This run uses the IHP SG13G2 PDK with a modified .lib file. The gates' delay, capacitance and power values were changed, so the results differ from those of the original IHP SG13G2. The other PDK files (.lef, .gds, wire RC) are unchanged.

==> src/rtl/adder_tree_pipe.sv <==
// Pipelined N-input adder tree with one register stage per tree level and valid/ready flow control.
// Optional sign handling and output saturation applied in the final stage.
module adder_tree_pipe #(
  parameter int BITS   = 16,
  parameter int NUM    = 4,
  parameter int SIGNED = 0,
  parameter int SAT    = 0,
  localparam int LEVELS = $clog2(NUM),
  localparam int OBITS  = (SAT != 0) ? BITS : BITS + LEVELS
) (
  input  logic                  clk,
  input  logic                  resetn,
  input  logic                  valid,
  output logic                  ready,
  input  logic [NUM*BITS-1:0]   i,
  output logic [OBITS-1:0]      o,
  output logic                  valid_out,
  input  logic                  ready_out
);

  localparam int FW = BITS + LEVELS;
  localparam int NE = 2 * NUM;
  localparam logic [FW-1:0] ONE  = FW'(1);
  localparam logic [FW-1:0] UMAX = (ONE << BITS) - ONE;
  localparam logic [FW-1:0] SMAX = (ONE << (BITS - 1)) - ONE;
  localparam logic [FW-1:0] SMIN = ~SMAX;

  logic [LEVELS-1:0] vld_q, vld_d;
  logic [LEVELS-1:0] cap;
  logic [LEVELS:0]   vin;
  logic [FW-1:0]     lvl_q [LEVELS][NUM];
  logic [FW-1:0]     lvl_d [LEVELS][NUM];
  logic [FW-1:0]     node  [LEVELS][NE];

  function automatic int cnt(input int l);
    return (NUM + (1 << l) - 1) >> l;
  endfunction

  function automatic logic [FW-1:0] ext(input logic [BITS-1:0] x);
    logic [FW-1:0] y;
    if (SIGNED != 0) y = {{LEVELS{x[BITS-1]}}, x};
    else             y = {{LEVELS{1'b0}}, x};
    return y;
  endfunction

  // Full-width final sum reduced to the output range; identity when SAT=0.
  function automatic logic [OBITS-1:0] sat_fn(input logic [FW-1:0] x);
    logic signed [FW-1:0] sx;
    logic [OBITS-1:0]     y;
    sx = signed'(x);
    y  = x[OBITS-1:0];
    if (SAT != 0) begin
      if (SIGNED != 0) begin
        if (sx > signed'(SMAX))      y = OBITS'(SMAX);
        else if (sx < signed'(SMIN)) y = OBITS'(SMIN);
      end else if (x > UMAX) begin
        y = OBITS'(UMAX);
      end
    end
    return y;
  endfunction

  // Tree node view: level 0 is the extended inputs, level l>0 is stage l-1's register.
  // Entries past a level's count stay zero, so an odd trailing entry plus zero is a pass-through.
  always_comb begin
    node = '{default: '0};
    for (int k = 0; k < NUM; k++) node[0][k] = ext(i[k*BITS +: BITS]);
    for (int l = 1; l < LEVELS; l++)
      for (int j = 0; j < NUM; j++) node[l][j] = lvl_q[l-1][j];
  end

  always_comb begin
    logic [FW-1:0] sum;
    sum   = '0;
    cap   = '0;
    vin   = {vld_q, valid};
    vld_d = vld_q;
    lvl_d = lvl_q;
    cap[LEVELS-1] = !vld_q[LEVELS-1] || ready_out;
    for (int s = LEVELS - 2; s >= 0; s--) cap[s] = !vld_q[s] || cap[s+1];
    for (int s = 0; s < LEVELS; s++) begin
      if (cap[s]) vld_d[s] = vin[s];
      if (cap[s] && vin[s]) begin
        for (int j = 0; j < NUM; j++) begin
          sum = (j < cnt(s + 1)) ? node[s][2*j] + node[s][2*j+1] : '0;
          if (s == LEVELS - 1) lvl_d[s][j] = FW'(sat_fn(sum));
          else                 lvl_d[s][j] = sum;
        end
      end
    end
  end

  // Stage registers: one per tree level, the last one holds the (clamped) result.
  always_ff @(posedge clk or negedge resetn) begin
    if (!resetn) begin
      vld_q <= '0;
      lvl_q <= '{default: '0};
    end else begin
      vld_q <= vld_d;
      lvl_q <= lvl_d;
    end
  end

  assign ready     = cap[0];
  assign valid_out = vld_q[LEVELS-1];
  assign o         = lvl_q[LEVELS-1][0][OBITS-1:0];

endmodule

==> config.mk <==
export PLATFORM = ihp-sg13g2
export DESIGN_NAME = adder_tree_pipe
export DESIGN_NICKNAME = d
export VERILOG_FILES = /design/src/rtl/adder_tree_pipe.sv
export SDC_FILE = /design/constraint.sdc
export NUM_CORES = 1
export LEC_CHECK = 0
export BUFFER_PORTS_ARGS = -buffer_cell sg13g2_buf_2
export CORE_MARGIN = 18
export CORE_UTILIZATION = 40
export DETAILED_ROUTE_END_ITERATION = 10
export LIB_FILES = /design/modified/sg13g2_stdcell_typ_1p20V_25C.lib
export PLACE_DENSITY_LB_ADDON = 0.05
export SETUP_SLACK_MARGIN = 0.2
export SLEW_MARGIN = 20
export SYNTH_ARGS = -nofsm -noshare
export SYNTH_HDL_FRONTEND = slang
export SYNTH_SLANG_ARGS = --single-unit
==> constraint.sdc <==
create_clock -name clk -period 1.9 [get_ports clk]
set_input_delay 0.38 -clock clk [delete_from_list [all_inputs] [get_ports clk]]
set_output_delay 0.38 -clock clk [all_outputs]
set_load 0.02 [all_outputs]
==> ihp-sg13g2_excerpts/config.mk <==
# Some lines of ihp-sg13g2/config.mk
# The design's config.mk overrides what is set with ?=.
export DONT_USE_CELLS += \
sg13g2_lgcp_1 \
sg13g2_sighold \
sg13g2_slgcp_1 \
sg13g2_dfrbp_2
export MIN_ROUTING_LAYER    ?= Metal2
export MAX_ROUTING_LAYER    ?= Metal5
==> ihp-sg13g2_excerpts/tech.lef <==
# Some lines of ihp-sg13g2/lef/sg13g2_tech.lef
LAYER Metal1
  TYPE ROUTING ;
  DIRECTION HORIZONTAL ;
  PITCH 0.42 ;
  WIDTH 0.16 ;
END Metal1
LAYER Metal2
  TYPE ROUTING ;
  DIRECTION VERTICAL ;
  PITCH 0.48 ;
  WIDTH 0.20 ;
END Metal2
LAYER Metal3
  TYPE ROUTING ;
  DIRECTION HORIZONTAL ;
  PITCH 0.42 ;
  WIDTH 0.20 ;
END Metal3
LAYER Metal4
  TYPE ROUTING ;
  DIRECTION VERTICAL ;
  PITCH 0.48 ;
  WIDTH 0.20 ;
END Metal4
LAYER Metal5
  TYPE ROUTING ;
  DIRECTION HORIZONTAL ;
  PITCH 0.42 ;
  WIDTH 0.20 ;
END Metal5
# Some lines of ihp-sg13g2/lef/sg13g2_stdcell.lef
SITE CoreSite
  CLASS CORE ;
  SIZE 0.48 BY 3.78 ;
END CoreSite
==> ihp-sg13g2_excerpts/setRC.tcl <==
# Some lines of ihp-sg13g2/setRC.tcl
# kohm/um and pF/um, for estimates until the routed wires are extracted.
set_layer_rc -layer Metal2 -resistance 2.53519E-03 -capacitance 1.69121E-04
set_layer_rc -layer Metal3 -resistance 1.54329E-03 -capacitance 1.82832E-04
set_layer_rc -layer Metal4 -resistance 6.31424E-04 -capacitance 1.66454E-04
set_layer_rc -layer Metal5 -resistance 6.84051E-04 -capacitance 8.57431E-05
set_wire_rc -signal -resistance 2.07259E-03 -capacitance 1.73072E-04
set_wire_rc -clock -resistance 2.48603E-03 -capacitance 1.44812E-04
==> ihp-sg13g2_excerpts/modified/cells.lib <==
/* Modified .lib (not the original IHP SG13G2 values) */
/* Excerpt of the modified library that the flow read. It holds, for a selection of cell families,
   the type with the most total area after synthesis of run 1. Some cells of the worst setup path
   after synthesis of run 1 are included. Some of that path's arcs have their delay table, with only
   the index points near the path's slews and loads. Where several tables fit an arc's edges, the
   slowest sets its delay; tables that set no delay on this path are left out. Further tables are
   examples, with their first few index points only. Other cells, attributes and tables are omitted.
   */
/* /design/modified/sg13g2_stdcell_typ_1p20V_25C.lib (modified) */
library (sg13g2_stdcell_typ_1p20V_25C) {
  delay_model : table_lookup;
  capacitive_load_unit (1,pf);
  leakage_power_unit : "1pW";
  time_unit : "1ns";
  voltage_unit : "1V";
  input_threshold_pct_fall : 50;
  input_threshold_pct_rise : 50;
  nom_voltage : 1.2;
  output_threshold_pct_fall : 50;
  output_threshold_pct_rise : 50;
  slew_lower_threshold_pct_fall : 20;
  slew_lower_threshold_pct_rise : 20;
  slew_upper_threshold_pct_fall : 80;
  slew_upper_threshold_pct_rise : 80;
  power_lut_template (POWER_7x7ds1) {
    variable_1 : input_transition_time;
    variable_2 : total_output_net_capacitance;
  }
  lu_table_template (TIMING_DELAY_7x7ds1) {
    variable_1 : input_net_transition;
    variable_2 : total_output_net_capacitance;
  }
  power_lut_template (passive_POWER_7x1ds1) {
    variable_1 : input_transition_time;
  }
  cell (sg13g2_a21oi_1) {
    area : 9.072;
    cell_leakage_power : 91.5816;
    pin (Y) {
      direction : "output";
      function : "!((A1*A2)+B1)";
      timing () {
        related_pin : "A1";
        timing_sense : negative_unate;
        timing_type : combinational;
        cell_rise (TIMING_DELAY_7x7ds1) {
          index_1 ("0.0186, 0.0966, 0.174");
          index_2 ("0.001, 0.0234");
          values ( \
            "0.0347135, 0.13224", \
            "0.0537594, 0.15626", \
            "0.0641851, 0.176454" \
          );
        }
      }
    }
    pin (A1) {
      direction : "input";
      capacitance : 0.00283308;
    }
    pin (A2) {
      direction : "input";
      capacitance : 0.00286652;
    }
    pin (B1) {
      direction : "input";
      capacitance : 0.00270559;
    }
  }
  cell (sg13g2_and2_1) {
    area : 9.072;
    cell_leakage_power : 121.097;
    pin (X) {
      direction : "output";
      function : "(A*B)";
    }
    pin (A) {
      direction : "input";
      capacitance : 0.00320363;
    }
    pin (B) {
      direction : "input";
      capacitance : 0.00319551;
    }
  }
  cell (sg13g2_and4_2) {
    area : 16.3296;
    pin (X) {
      direction : "output";
      function : "(A*B*C*D)";
      timing () {
        related_pin : "C";
        timing_sense : positive_unate;
        timing_type : combinational;
        cell_rise (TIMING_DELAY_7x7ds1) {
          index_1 ("0.0186, 0.0966, 0.174");
          index_2 ("0.001, 0.0468");
          values ( \
            "0.16082, 0.257554", \
            "0.189241, 0.286688", \
            "0.2122, 0.310775" \
          );
        }
      }
    }
    pin (A) {
      direction : "input";
      capacitance : 0.00299082;
    }
    pin (B) {
      direction : "input";
      capacitance : 0.00314065;
    }
    pin (C) {
      direction : "input";
      capacitance : 0.00313789;
    }
    pin (D) {
      direction : "input";
      capacitance : 0.00314635;
    }
  }
  cell (sg13g2_buf_1) {
    area : 7.2576;
    cell_leakage_power : 77.2219;
    pin (X) {
      direction : "output";
      function : "A";
      timing () {
        related_pin : "A";
        timing_sense : positive_unate;
        timing_type : combinational;
        cell_rise (TIMING_DELAY_7x7ds1) {
          index_1 ("0.0186, 0.0966, 0.174");
          index_2 ("0.001, 0.0234, 0.039");
          values ( \
            "0.0382697, 0.0887925, 0.122346", \
            "0.0638902, 0.114906, 0.148514", \
            "0.0799168, 0.1315, 0.165044" \
          );
        }
      }
    }
    pin (A) {
      direction : "input";
      capacitance : 0.00303294;
    }
  }
  cell (sg13g2_dfrbpq_1) {
    area : 48.9888;
    cell_leakage_power : 428.833;
    pin (Q) {
      direction : "output";
      function : "IQ";
      timing () {
        related_pin : "CLK";
        timing_sense : non_unate;
        timing_type : rising_edge;
        cell_rise (TIMING_DELAY_7x7ds1) {
          index_1 ("0.0186, 0.0966, 0.174");
          index_2 ("0.001, 0.0234");
          values ( \
            "0.121923, 0.172814", \
            "0.151229, 0.202568", \
            "0.171251, 0.222495" \
          );
        }
      }
    }
    pin (CLK) {
      direction : "input";
      capacitance : 0.00265889;
      internal_power () {
        rise_power (passive_POWER_7x1ds1) {
          index_1 ("0.0186, 0.0966");
          values ( \
            "0.0106049, 0.0102341" \
          );
        }
      }
    }
    pin (D) {
      direction : "input";
      capacitance : 0.00136284;
    }
    pin (RESET_B) {
      direction : "input";
      capacitance : 0.00488319;
    }
    ff (IQ,IQN) {
      clear : "RESET_B'";
      clocked_on : "CLK";
      next_state : "D";
    }
  }
  cell (sg13g2_inv_1) {
    area : 5.4432;
    cell_leakage_power : 47.2524;
    pin (Y) {
      direction : "output";
      function : "!(A)";
      timing () {
        related_pin : "A";
        timing_sense : negative_unate;
        timing_type : combinational;
        cell_rise (TIMING_DELAY_7x7ds1) {
          index_1 ("0.0186, 0.0966");
          index_2 ("0.001, 0.0234");
          values ( \
            "0.0148066, 0.0611258", \
            "0.02868, 0.0917129" \
          );
        }
      }
    }
    pin (A) {
      direction : "input";
      capacitance : 0.00387106;
    }
  }
  cell (sg13g2_mux2_1) {
    area : 18.144;
    cell_leakage_power : 133.023;
    pin (X) {
      direction : "output";
      function : "(!S*A0)+(S*A1)";
      timing () {
        related_pin : "A1";
        timing_sense : positive_unate;
        timing_type : combinational;
        cell_fall (TIMING_DELAY_7x7ds1) {
          index_1 ("0.0186, 0.0966, 0.174");
          index_2 ("0.001, 0.0234");
          values ( \
            "0.0969935, 0.171768", \
            "0.128675, 0.204437", \
            "0.152699, 0.230586" \
          );
        }
      }
    }
    pin (A0) {
      direction : "input";
      capacitance : 0.00328105;
    }
    pin (A1) {
      direction : "input";
      capacitance : 0.00340384;
    }
    pin (S) {
      direction : "input";
      capacitance : 0.00595937;
    }
  }
  cell (sg13g2_nand2_1) {
    area : 7.2576;
    cell_leakage_power : 43.0602;
    pin (Y) {
      direction : "output";
      function : "!(A*B)";
    }
    pin (A) {
      direction : "input";
      capacitance : 0.00383829;
    }
    pin (B) {
      direction : "input";
      capacitance : 0.0039609;
    }
  }
  cell (sg13g2_nand4_1) {
    area : 10.8864;
    pin (Y) {
      direction : "output";
      function : "!(A*B*C*D)";
      timing () {
        related_pin : "B";
        timing_sense : negative_unate;
        timing_type : combinational;
        cell_fall (TIMING_DELAY_7x7ds1) {
          index_1 ("0.0966, 0.174");
          index_2 ("0.001, 0.0234, 0.039");
          values ( \
            "0.085452, 0.247478, 0.35566", \
            "0.101672, 0.274204, 0.383181" \
          );
        }
      }
    }
    pin (A) {
      direction : "input";
      capacitance : 0.00381847;
    }
    pin (B) {
      direction : "input";
      capacitance : 0.00400375;
    }
    pin (C) {
      direction : "input";
      capacitance : 0.00402866;
    }
    pin (D) {
      direction : "input";
      capacitance : 0.00398912;
    }
  }
  cell (sg13g2_nor2_1) {
    area : 7.2576;
    cell_leakage_power : 43.9495;
    pin (Y) {
      direction : "output";
      function : "!(A+B)";
    }
    pin (A) {
      direction : "input";
      capacitance : 0.00322312;
    }
    pin (B) {
      direction : "input";
      capacitance : 0.0030942;
    }
  }
  cell (sg13g2_nor4_1) {
    area : 10.8864;
    pin (Y) {
      direction : "output";
      function : "!(A+B+C+D)";
      timing () {
        related_pin : "B";
        timing_sense : negative_unate;
        timing_type : combinational;
        cell_fall (TIMING_DELAY_7x7ds1) {
          index_1 ("0.0186, 0.0966, 0.174");
          index_2 ("0.001, 0.0234");
          values ( \
            "0.0256804, 0.0708249", \
            "0.0534333, 0.111155", \
            "0.0700384, 0.142565" \
          );
        }
      }
    }
    pin (A) {
      direction : "input";
      capacitance : 0.00316595;
    }
    pin (B) {
      direction : "input";
      capacitance : 0.00318318;
    }
    pin (C) {
      direction : "input";
      capacitance : 0.00315067;
    }
    pin (D) {
      direction : "input";
      capacitance : 0.00300255;
    }
  }
  cell (sg13g2_o21ai_1) {
    area : 9.072;
    cell_leakage_power : 74.7176;
    pin (Y) {
      direction : "output";
      function : "!((A1+A2)*B1)";
      timing () {
        related_pin : "A1";
        timing_sense : negative_unate;
        timing_type : combinational;
        cell_rise (TIMING_DELAY_7x7ds1) {
          index_1 ("0.0186, 0.0966");
          index_2 ("0.001, 0.0234");
          values ( \
            "0.0494627, 0.165484", \
            "0.0705577, 0.189464" \
          );
        }
      }
      internal_power () {
        related_pin : "B1";
        rise_power (POWER_7x7ds1) {
          index_1 ("0.0186, 0.0966, 0.174");
          index_2 ("0.001, 0.0234");
          values ( \
            "0.00220946, 0.00287948", \
            "0.00200937, 0.00257155", \
            "0.00220282, 0.00238282" \
          );
        }
      }
    }
    pin (A1) {
      direction : "input";
      capacitance : 0.0032704;
    }
    pin (A2) {
      direction : "input";
      capacitance : 0.00324038;
    }
    pin (B1) {
      direction : "input";
      capacitance : 0.00311334;
    }
  }
  cell (sg13g2_or2_1) {
    area : 9.072;
    cell_leakage_power : 64.3412;
    pin (X) {
      direction : "output";
      function : "(A+B)";
      timing () {
        related_pin : "A";
        timing_sense : positive_unate;
        timing_type : combinational;
        cell_fall (TIMING_DELAY_7x7ds1) {
          index_1 ("0.0186, 0.0966");
          index_2 ("0.001, 0.0234");
          values ( \
            "0.08531, 0.144786", \
            "0.112321, 0.172553" \
          );
        }
      }
    }
    pin (A) {
      direction : "input";
      capacitance : 0.002765;
    }
    pin (B) {
      direction : "input";
      capacitance : 0.00257277;
    }
  }
  cell (sg13g2_xnor2_1) {
    area : 14.5152;
    cell_leakage_power : 101.279;
    pin (Y) {
      direction : "output";
      function : "!(A^B)";
      timing () {
        related_pin : "A";
        timing_sense : positive_unate;
        timing_type : combinational;
        when : "B";
        cell_fall (TIMING_DELAY_7x7ds1) {
          index_1 ("0.0186, 0.0966");
          index_2 ("0.001, 0.0234");
          values ( \
            "0.0704811, 0.16627", \
            "0.105667, 0.201657" \
          );
        }
      }
      internal_power () {
        related_pin : "B";
        rise_power (POWER_7x7ds1) {
          index_1 ("0.0186, 0.0966, 0.174");
          index_2 ("0.001, 0.0234");
          values ( \
            "0.00540917, 0.00538669", \
            "0.00517988, 0.00528708", \
            "0.00518367, 0.00529656" \
          );
        }
      }
    }
    pin (A) {
      direction : "input";
      capacitance : 0.00697102;
    }
    pin (B) {
      direction : "input";
      capacitance : 0.0063095;
    }
  }
}
(results with the modified .lib)
**Cells and area after synthesis of run 1, for the excerpt's cell types**

Instances and area:

| cell type | number | area (um2) |
|---|---|---|
| dfrbpq_1 | 54 | 2,645.4 |
| xnor2_1 | 67 | 972.5 |
| o21ai_1 | 72 | 653.2 |
| nand2_1 | 88 | 638.7 |
| a21oi_1 | 37 | 335.7 |
| nor2_1 | 37 | 268.5 |
| buf_1 | 35 | 254.0 |
| and2_1 | 19 | 172.4 |
| or2_1 | 14 | 127.0 |
| nand4_1 | 11 | 119.8 |
| nor4_1 | 8 | 87.1 |
| inv_1 | 12 | 65.3 |
| mux2_1 | 2 | 36.3 |
| and4_2 | 2 | 32.7 |
| types not in the excerpt (15) | 120 | 1,400.5 |
| total | 578 | 7,809.0 |

**Cell delays on the worst setup path before layout of run 1**

Ideal clock, no wire load.

- Path type: input -> register
- Input arrival: 0.3800 ns

Arc by arc:

| cell type | timing arc | transitions | slew at the input (ns) | load capacitance (pF) | cell delay (ns) |
|---|---|---|---|---|---|
| or2_1 | A to X | fall to fall | 0.0000 | 0.0076 | 0.0965 |
| nand3_1 | B to Y | fall to rise | 0.0378 | 0.0105 | 0.0572 |
| and4_2 | C to X | rise to rise | 0.0558 | 0.0159 | 0.2059 |
| nor4_1 | B to Y | rise to fall | 0.0659 | 0.0062 | 0.0547 |
| nor4_2 | A to Y | fall to rise | 0.0478 | 0.0154 | 0.1759 |
| nand4_1 | B to Y | rise to fall | 0.1615 | 0.0077 | 0.1504 |
| nand4_1 | B to Y | fall to rise | 0.1186 | 0.0115 | 0.0912 |
| nand2_1 | B to Y | rise to fall | 0.0720 | 0.0069 | 0.0693 |
| xnor2_1 | A to Y | fall to fall | 0.0494 | 0.0034 | 0.0944 |
| mux2_1 | A1 to X | fall to fall | 0.0433 | 0.0014 | 0.1083 |

- Arrival time: 1.4838 ns
- Data required time: 1.8050 ns
- Path slack: 0.3211 ns

(results with the modified .lib)
==> flow_metrics.py, run 1 <==
metrics = {
    "timing": {
        "max_freq_mhz": 577,
        "finalSetupViolations": 0,
        "slew_headroom": 0.900,
        "drv_fanout": 0,
        "tightestPinTransition_ns": 0.250,
        "tns_ns": 0,
        "layout_worst_path_cycle_share": 0.912,
        "timing_max_transition_violations_final": 0,
        "finClkSkew_ns": 0.00230,
        "timing.final.crit_period_ns": 1.73,
        "final-hold-violation-count": 0,
        "rsz_0062_raised_after_global_routing": "true",
    },
    "status": {
        "outcome": "finished, final reports clean",
    },
    "grt": {
        "gr-total-overflow": 0,
        "maximum_number_of_pins_on_one_net_before_global_route_repair": 9,
        "vias_in_the_first_global_route": 4105,
        "grt_pass1_wl_mm": 23.9,
        "gr-usage-all-layers": 0.0661,
        "antenna_violations_before_repair": 0,
    },
    "placement": {
        "gpl.final_weighted_congestion": 0.530,
        "io_buffers": 87,
        "dp_hpwl_mm": 12.6,
        "numPlacedInstances": 658,
    },
    "worst_hold_path": {
        "hold-path-endpoint": "o[1]",
        "hold_path.startpoint": "o[1]",
        "hold_path_depth": 2,
        "holdCritPathClass": "flop to flop",
    },
    "cts": {
        "htreeDepth": 3,
        "post_cts_hold_buffer_count": 0,
        "cts_tree": "built",
        "ctsLongestPathBuffers": 2,
        "clkLatencyLatePin_ns": 0.14,
        "cts_sinks": 54,
        "cts-buffers-inserted": 9,
        "root_buffer": "sg13g2_buf_8",
        "clkTransAtPathRegs_ns": 0.02,
    },
    "critical_path": {
        "crit_path_end_kind": "flop",
        "reg2reg_depth": 10,
        "worst-path-max-fanout": 4,
        "timing.rr.end": "o[17]",
        "worstPathArrival_ns": 1.78,
        "crit_required_ns": 1.94,
        "reg2reg_setup_slack_ns": 0.48,
        "startpoint_type": "input pin",
        "kind_of_critical_path": "input pin to flop",
        "reg2reg_from": "lvl_q[108]",
    },
    "synthesis": {
        "ys.flop_type": "sg13g2_dfrbpq_1",
        "synth.area.top_cells": "sg13g2_dfrbpq_1 (34%), sg13g2_xnor2_1 (12%), sg13g2_o21ai_1 (8.4%), sg13g2_nand2_1 (8.2%), sg13g2_a21oi_1 (4.3%)",
        "synth_top_cell_by_area": "sg13g2_dfrbpq_1",
        "yosysTopAreaCellShare": 0.339,
        "synth.avg_cell_area_um2": 13.5,
        "synth_sequential_area_ratio": 0.339,
        "synth_seq_cells": 54,
        "post_synth_instance_area_um2": 7810,
        "netlist_instances": 578,
        "postSynthNetCount": 646,
        "post_synthesis_cell_type_count": 29,
        "yosys_warns": 1,
        "post_synth_most_frequent_cells": "sg13g2_nand2_1 (88), sg13g2_o21ai_1 (72), sg13g2_xnor2_1 (67), sg13g2_dfrbpq_1 (54)",
        "synth_most_common_cell": "sg13g2_nand2_1",
    },
    "floorplan": {
        "die_h_um": 176,
        "floorplan.tapcells": 0,
        "design.portCount": 88,
        "starting_density_of_the_core": 0.412,
        "standard_cell_row_count": 36,
        "die_area_um2": 30900,
        "horizontal_extent_of_the_die_um": 176,
        "core_region_area_um2": 18900,
    },
    "pwr": {
        "power_frac_clock": 0.146,
        "power_switching_share": 0.314,
        "largest_vdd_supply_drop_v": 0.00764,
        "p_seq_frac": 0.544,
        "power.switching_mw": 1.23,
        "power_leakage_nw": 416,
        "power_frac_comb": 0.310,
        "cellPowerDensity_nw_per_um2": 434,
        "p_int_mw": 2.69,
        "total_power_mw": 3.92,
    },
    "job": {
        "max_cap_viol_count": 0,
    },
    "cells_and_area": {
        "antenna_diode_count": 0,
        "num-nets-final": 759,
        "count_of_placed_standard_cells_in_the_final_layout_fillers_left_out": 691,
        "count_of_fill_cells_added_during_filler_insertion": 1180,
        "synthToLayoutAreaGrowth_pct": 15.6,
        "seqCellArea_um2": 2650,
        "final_layout_size_suffix_gt1_frac": 0.162,
        "multiInputGateArea_um2": 4890,
        "utilization": 0.476,
    },
    "route": {
        "detail_route.wl_per_cell_um": 22.5,
        "post_drt_via_cell_ratio": 6.00,
        "metal3RoutedLength_mm": 7.55,
        "drt_pre_antenna_iters": 4,
        "detail_route.drc_violations": 0,
        "routed_wl_mm": 15.6,
        "detail_route.wirelength.metal2_mm": 7.69,
        "route.vias.total": 4143,
        "route.metal4.wl_um": 328,
        "iter_0_drt_violations": 181,
        "antenna_violating_nets_post_route": 0,
    },
}
through the flow:
step           cell area (µm²)  setup WS (ns)  hold slack (ns)
2_1_floorplan             7810          0.321            0.205
3_3_place_gp              8540          0.100            0.215
3_5_place_dp              8540         0.0554            0.217
4_1_cts                   8770          0.211            0.223
5_1_grt                   9020         0.0974            0.234
6_report                  9020          0.166            0.219
repair_timing:
item | in CTS | in global routing
gates resized for setup | 0 | 12
setup buffers | 0 | 22
hold endpoints to repair | 0 | 0
endpoints found under the setup margin | 0 | 8
logic make-up (layout without fill, tap and decap cells):
logic type,Yosys count,after routing,synth area share
multiplexers,2,2,0.00465
flip-flops,54,54,0.339
AND/OR/NAND/NOR,249,249,0.277
XOR/XNOR,89,89,0.165
buffers and inverters,48,161,0.0428
AO/OA/AOI/OAI,136,136,0.171
worst max-delay path, stage by stage:
cell,delay [ns]
sg13g2_buf_2,0.06
sg13g2_and3_2,0.15
sg13g2_buf_1,0.06
sg13g2_buf_1,0.06
sg13g2_buf_1,0.07
sg13g2_buf_1,0.06
sg13g2_buf_1,0.06
sg13g2_buf_1,0.06
sg13g2_buf_1,0.06
sg13g2_buf_1,0.06
sg13g2_buf_1,0.06
sg13g2_buf_1,0.05
sg13g2_buf_1,0.05
sg13g2_buf_1,0.05
sg13g2_buf_1,0.06
sg13g2_buf_1,0.06
sg13g2_buf_1,0.05
sg13g2_buf_1,0.05
sg13g2_buf_1,0.05
sg13g2_a21oi_1,0.03
sg13g2_xnor2_1,0.11
sg13g2_o21ai_1,0.07
registers in the layout (all words and copies together), names as in the netlist:
| signal | cells |
|---|---|
| lvl_q | 34 |
| o | 18 |
| vld_q | 2 |
cell usage in the layout (no fill, tap or decap), drive strengths merged, types with 6 or more instances in the layout:
cell	synthesis	routed
a21oi	37	37
dfrbpq	54	54
o21ai	72	72
nand2	88	88
a21o	14	14
nor2b	6	6
nor2	37	37
inv	12	12
xor2	22	22
nor3	16	16
buf	36	149
and3	7	7
nand3	21	21
nand3b	6	6
xnor2	67	67
nand2b	8	8
or2	14	14
a221oi	8	8
and2	19	19
nand4	11	11
nor4	9	9
final cells by class:
class                   count  share of cell area
clock buffers              11              0.0251
inverters                  12             0.00724
flip-flops and latches     54               0.293
repair buffers            138               0.133
multi-input cells         476               0.542
power by group through the flow:
stage               clock (mW)  sequential (mW)  combinational, mW
floorplan                    0             2.08              0.928
global placement             0             2.14               1.19
detailed placement           0             2.15               1.21
CTS                      0.596             2.14               1.22
global route             0.634             2.18               1.38
finish                   0.571             2.13               1.22
worst max path at each step:
stage                     from  slack [ns]  depth (start not counted)         end
after global placement    i[2]        0.10                         11  lvl_q[142]
after CTS                 i[2]        0.21                         11  lvl_q[142]
after global routing      i[0]         0.1                         22  lvl_q[128]
final                     i[0]        0.17                         22  lvl_q[128]
after detailed placement  i[2]        0.06                         11  lvl_q[142]
after floorplan           i[2]        0.32                         10  lvl_q[139]
metal layers:
layer   up-vias  share of wire  track usage
Metal1     2238              -            -
Metal2     1835           0.49        0.150
Metal3       70           0.48        0.117
Metal4        0          0.021     0.000588
Metal5        -              0            0
Note: power is estimated with default switching activity, not from simulation.
==> run 2: changes to the inputs <==
Settings changed: BUFFER_PORTS_ARGS -buffer_cell sg13g2_buf_2 to -buffer_cell sg13g2_buf_1.
(results with the modified .lib)
==> run 2 against run 1 <==
Global-route usage is 0.089 points lower; worst setup slack better by 0.10 ns; largest cell class unchanged; critical path depth decreased by 9; core utilization is 1.6 points lower; critical endpoint is now lvl_q[142]; clock skew fell by 0.0011 ns; non-clock buffer count is 17 lower; largest power group unchanged; clock power hardly changed; fmax is 6.2% higher.
==> flow_metrics.py, run 2 (same netlist as run 1, synthesis figures left out) <==
metrics = {
    "grt": {
        "maximum_number_of_pins_on_one_net_before_global_route_repair": 9,
        "gr-usage-all-layers": 0.0652,
        "vias_in_the_first_global_route": 4079,
        "antenna_violations_before_repair": 0,
        "grt_pass1_wl_mm": 23.7,
        "gr-total-overflow": 0,
    },
    "critical_path": {
        "slowest_stage": "sg13g2_and4_2",
        "reg2reg_from": "lvl_q[126]",
        "reg2reg_setup_slack_ns": 0.46,
        "worstPathArrival_ns": 1.68,
        "crit_path_end_kind": "flop",
        "crit_required_ns": 1.94,
        "kind_of_critical_path": "input pin to flop",
        "maximum_single_stage_delay_on_the_critical_path_ns": 0.22,
        "startpoint_type": "input pin",
        "crit_chain": "buf_1, and3_1, nand2_2, and4_2, nor4_2, nor4_2, buf_2, nand4_1, nand4_1, buf_2, nand3_1, a221oi_1, a221oi_1",
        "worst-path-max-fanout": 5,
        "timing.rr.end": "o[17]",
        "critical-path-top-delay-family": "simple AND/OR/NAND/NOR gates",
        "timing.critical_path.buf_inv": 3,
        "reg2reg_depth": 10,
    },
    "worst_hold_path": {
        "hold_path.startpoint": "o[3]",
        "hold_path_depth": 2,
        "holdCritPathClass": "flop to flop",
        "hold-path-endpoint": "o[3]",
    },
    "placement": {
        "io_buffers": 87,
        "dp_hpwl_mm": 12.4,
        "gpl.final_weighted_congestion": 0.530,
    },
    "cts": {
        "clkLatencyLatePin_ns": 0.14,
        "htreeDepth": 3,
        "post_cts_hold_buffer_count": 0,
        "clkTransAtPathRegs_ns": 0.02,
        "cts_tree": "built",
        "ctsLongestPathBuffers": 2,
        "cts_sinks": 54,
        "cts-buffers-inserted": 9,
        "root_buffer": "sg13g2_buf_8",
    },
    "timing": {
        "tns_ns": 0,
        "tightestPinTransition_ns": 0.249,
        "finClkSkew_ns": 0.00116,
        "drv_fanout": 0,
        "slew_headroom": 0.901,
        "timing.final.crit_period_ns": 1.63,
        "max_freq_mhz": 612,
        "finalSetupViolations": 0,
        "final-hold-violation-count": 0,
        "layout_worst_path_cycle_share": 0.859,
        "rsz_0062_raised_after_global_routing": "true",
        "timing_max_transition_violations_final": 0,
    },
    "cells_and_area": {
        "multiInputGateArea_um2": 4880,
        "synthToLayoutAreaGrowth_pct": 11.6,
        "layout_common_cells": "sg13g2_buf_1 (118), sg13g2_nand2_1 (86), sg13g2_o21ai_1 (72)",
        "seqCellArea_um2": 2650,
        "antenna_diode_count": 0,
        "layout.cells.most_common": "sg13g2_buf_1",
        "largest_register_ffs": 34,
        "count_of_fill_cells_added_during_filler_insertion": 1207,
        "final_layout_size_suffix_gt1_frac": 0.0356,
        "num-nets-final": 742,
        "regMostFlops": "lvl_q",
    },
    "status": {
        "outcome": "finished, final reports clean",
    },
    "floorplan": {
        "floorplan.tapcells": 0,
        "die_area_um2": 30900,
        "core_region_area_um2": 18900,
        "standard_cell_row_count": 36,
        "die_h_um": 176,
        "design.portCount": 88,
        "horizontal_extent_of_the_die_um": 176,
        "starting_density_of_the_core": 0.412,
    },
    "pwr": {
        "power_leakage_nw": 421,
        "largest_vdd_supply_drop_v": 0.0158,
        "cellPowerDensity_nw_per_um2": 444,
        "total_power_mw": 3.87,
    },
    "route": {
        "routed_wl_mm": 14.6,
        "antenna_violating_nets_post_route": 0,
        "route.metal4.wl_um": 355,
        "detail_route.drc_violations": 0,
        "iter_0_drt_violations": 148,
        "route.vias.total": 4005,
        "metal3RoutedLength_mm": 7.24,
        "detail_route.wirelength.metal2_mm": 7.04,
        "detail_route.wl_per_cell_um": 21.7,
        "top_layer": "Metal4",
        "post_drt_via_cell_ratio": 5.94,
        "drt_pre_antenna_iters": 5,
    },
    "job": {
        "max_cap_viol_count": 0,
    },
}
[run 2: changes by cell type in the layout (fill, tap and decap cells not counted), moves of 2 or more]
cell	change
sg13g2_a21oi_1	+2
sg13g2_a21oi_2	-2
sg13g2_buf_2	-83
sg13g2_buf_1	+68
[run 2: power breakdown]
part	total (mW)	switching [mW]	internal, mW
sequential	2.13	0.222	1.91
combinational	1.16	0.715	0.447
clock	0.574	0.284	0.289
total	3.87	1.22	2.65
[run 2: layout make-up]
class	count	share of cell area
clock buffers	11	0.0260
multi-input cells	476	0.560
repair buffers	121	0.103
inverters	12	0.00749
flip-flops and latches	54	0.303
[run 2: worst reg2reg max path: cells and delay by family (launching register included)]
kind	cells	stage delay [ns]
AO/OA/AOI/OAI	6	0.67
flip-flops	1	0.19
AND/OR/NAND/NOR	4	0.49
[run 2: repair_timing]
| item | in CTS | in global routing |
|---|---|---|
| resized for setup | 0 | 10 |
| setup buffers | 1 | 4 |
| pin swaps | 1 | 11 |
| endpoints found under the setup margin | 2 | 8 |
[run 2: how the worst max path moves through the flow]
stage	to	depth (start not counted)	slack, ns	start
final	lvl_q[142]	13	0.27	i[0]
after CTS	lvl_q[141]	12	0.25	i[16]
after global routing	lvl_q[141]	13	0.18	i[0]
after detailed placement	lvl_q[141]	11	0.03	i[16]
after floorplan	lvl_q[139]	10	0.32	i[2]
after global placement	lvl_q[142]	11	0.08	i[2]
[run 2: per-layer routing]
metal,vias to the layer above,track usage
Metal4,0,0.00176
Metal1,2207,-
Metal5,-,0
Metal3,76,0.114
Metal2,1722,0.148
[run 2: stage by stage]
step	utilization	instance area (µm²)	std cells	hold WS [ns]	setup WS (ns)
floorplan	-	7810	578	0.205	0.321
global placement	0.443	8380	658	0.212	0.0810
detailed placement	0.443	8380	658	0.215	0.0345
CTS	0.455	8620	670	0.220	0.248
global route	0.460	8720	674	0.228	0.185
finish	0.460	8720	674	0.217	0.267
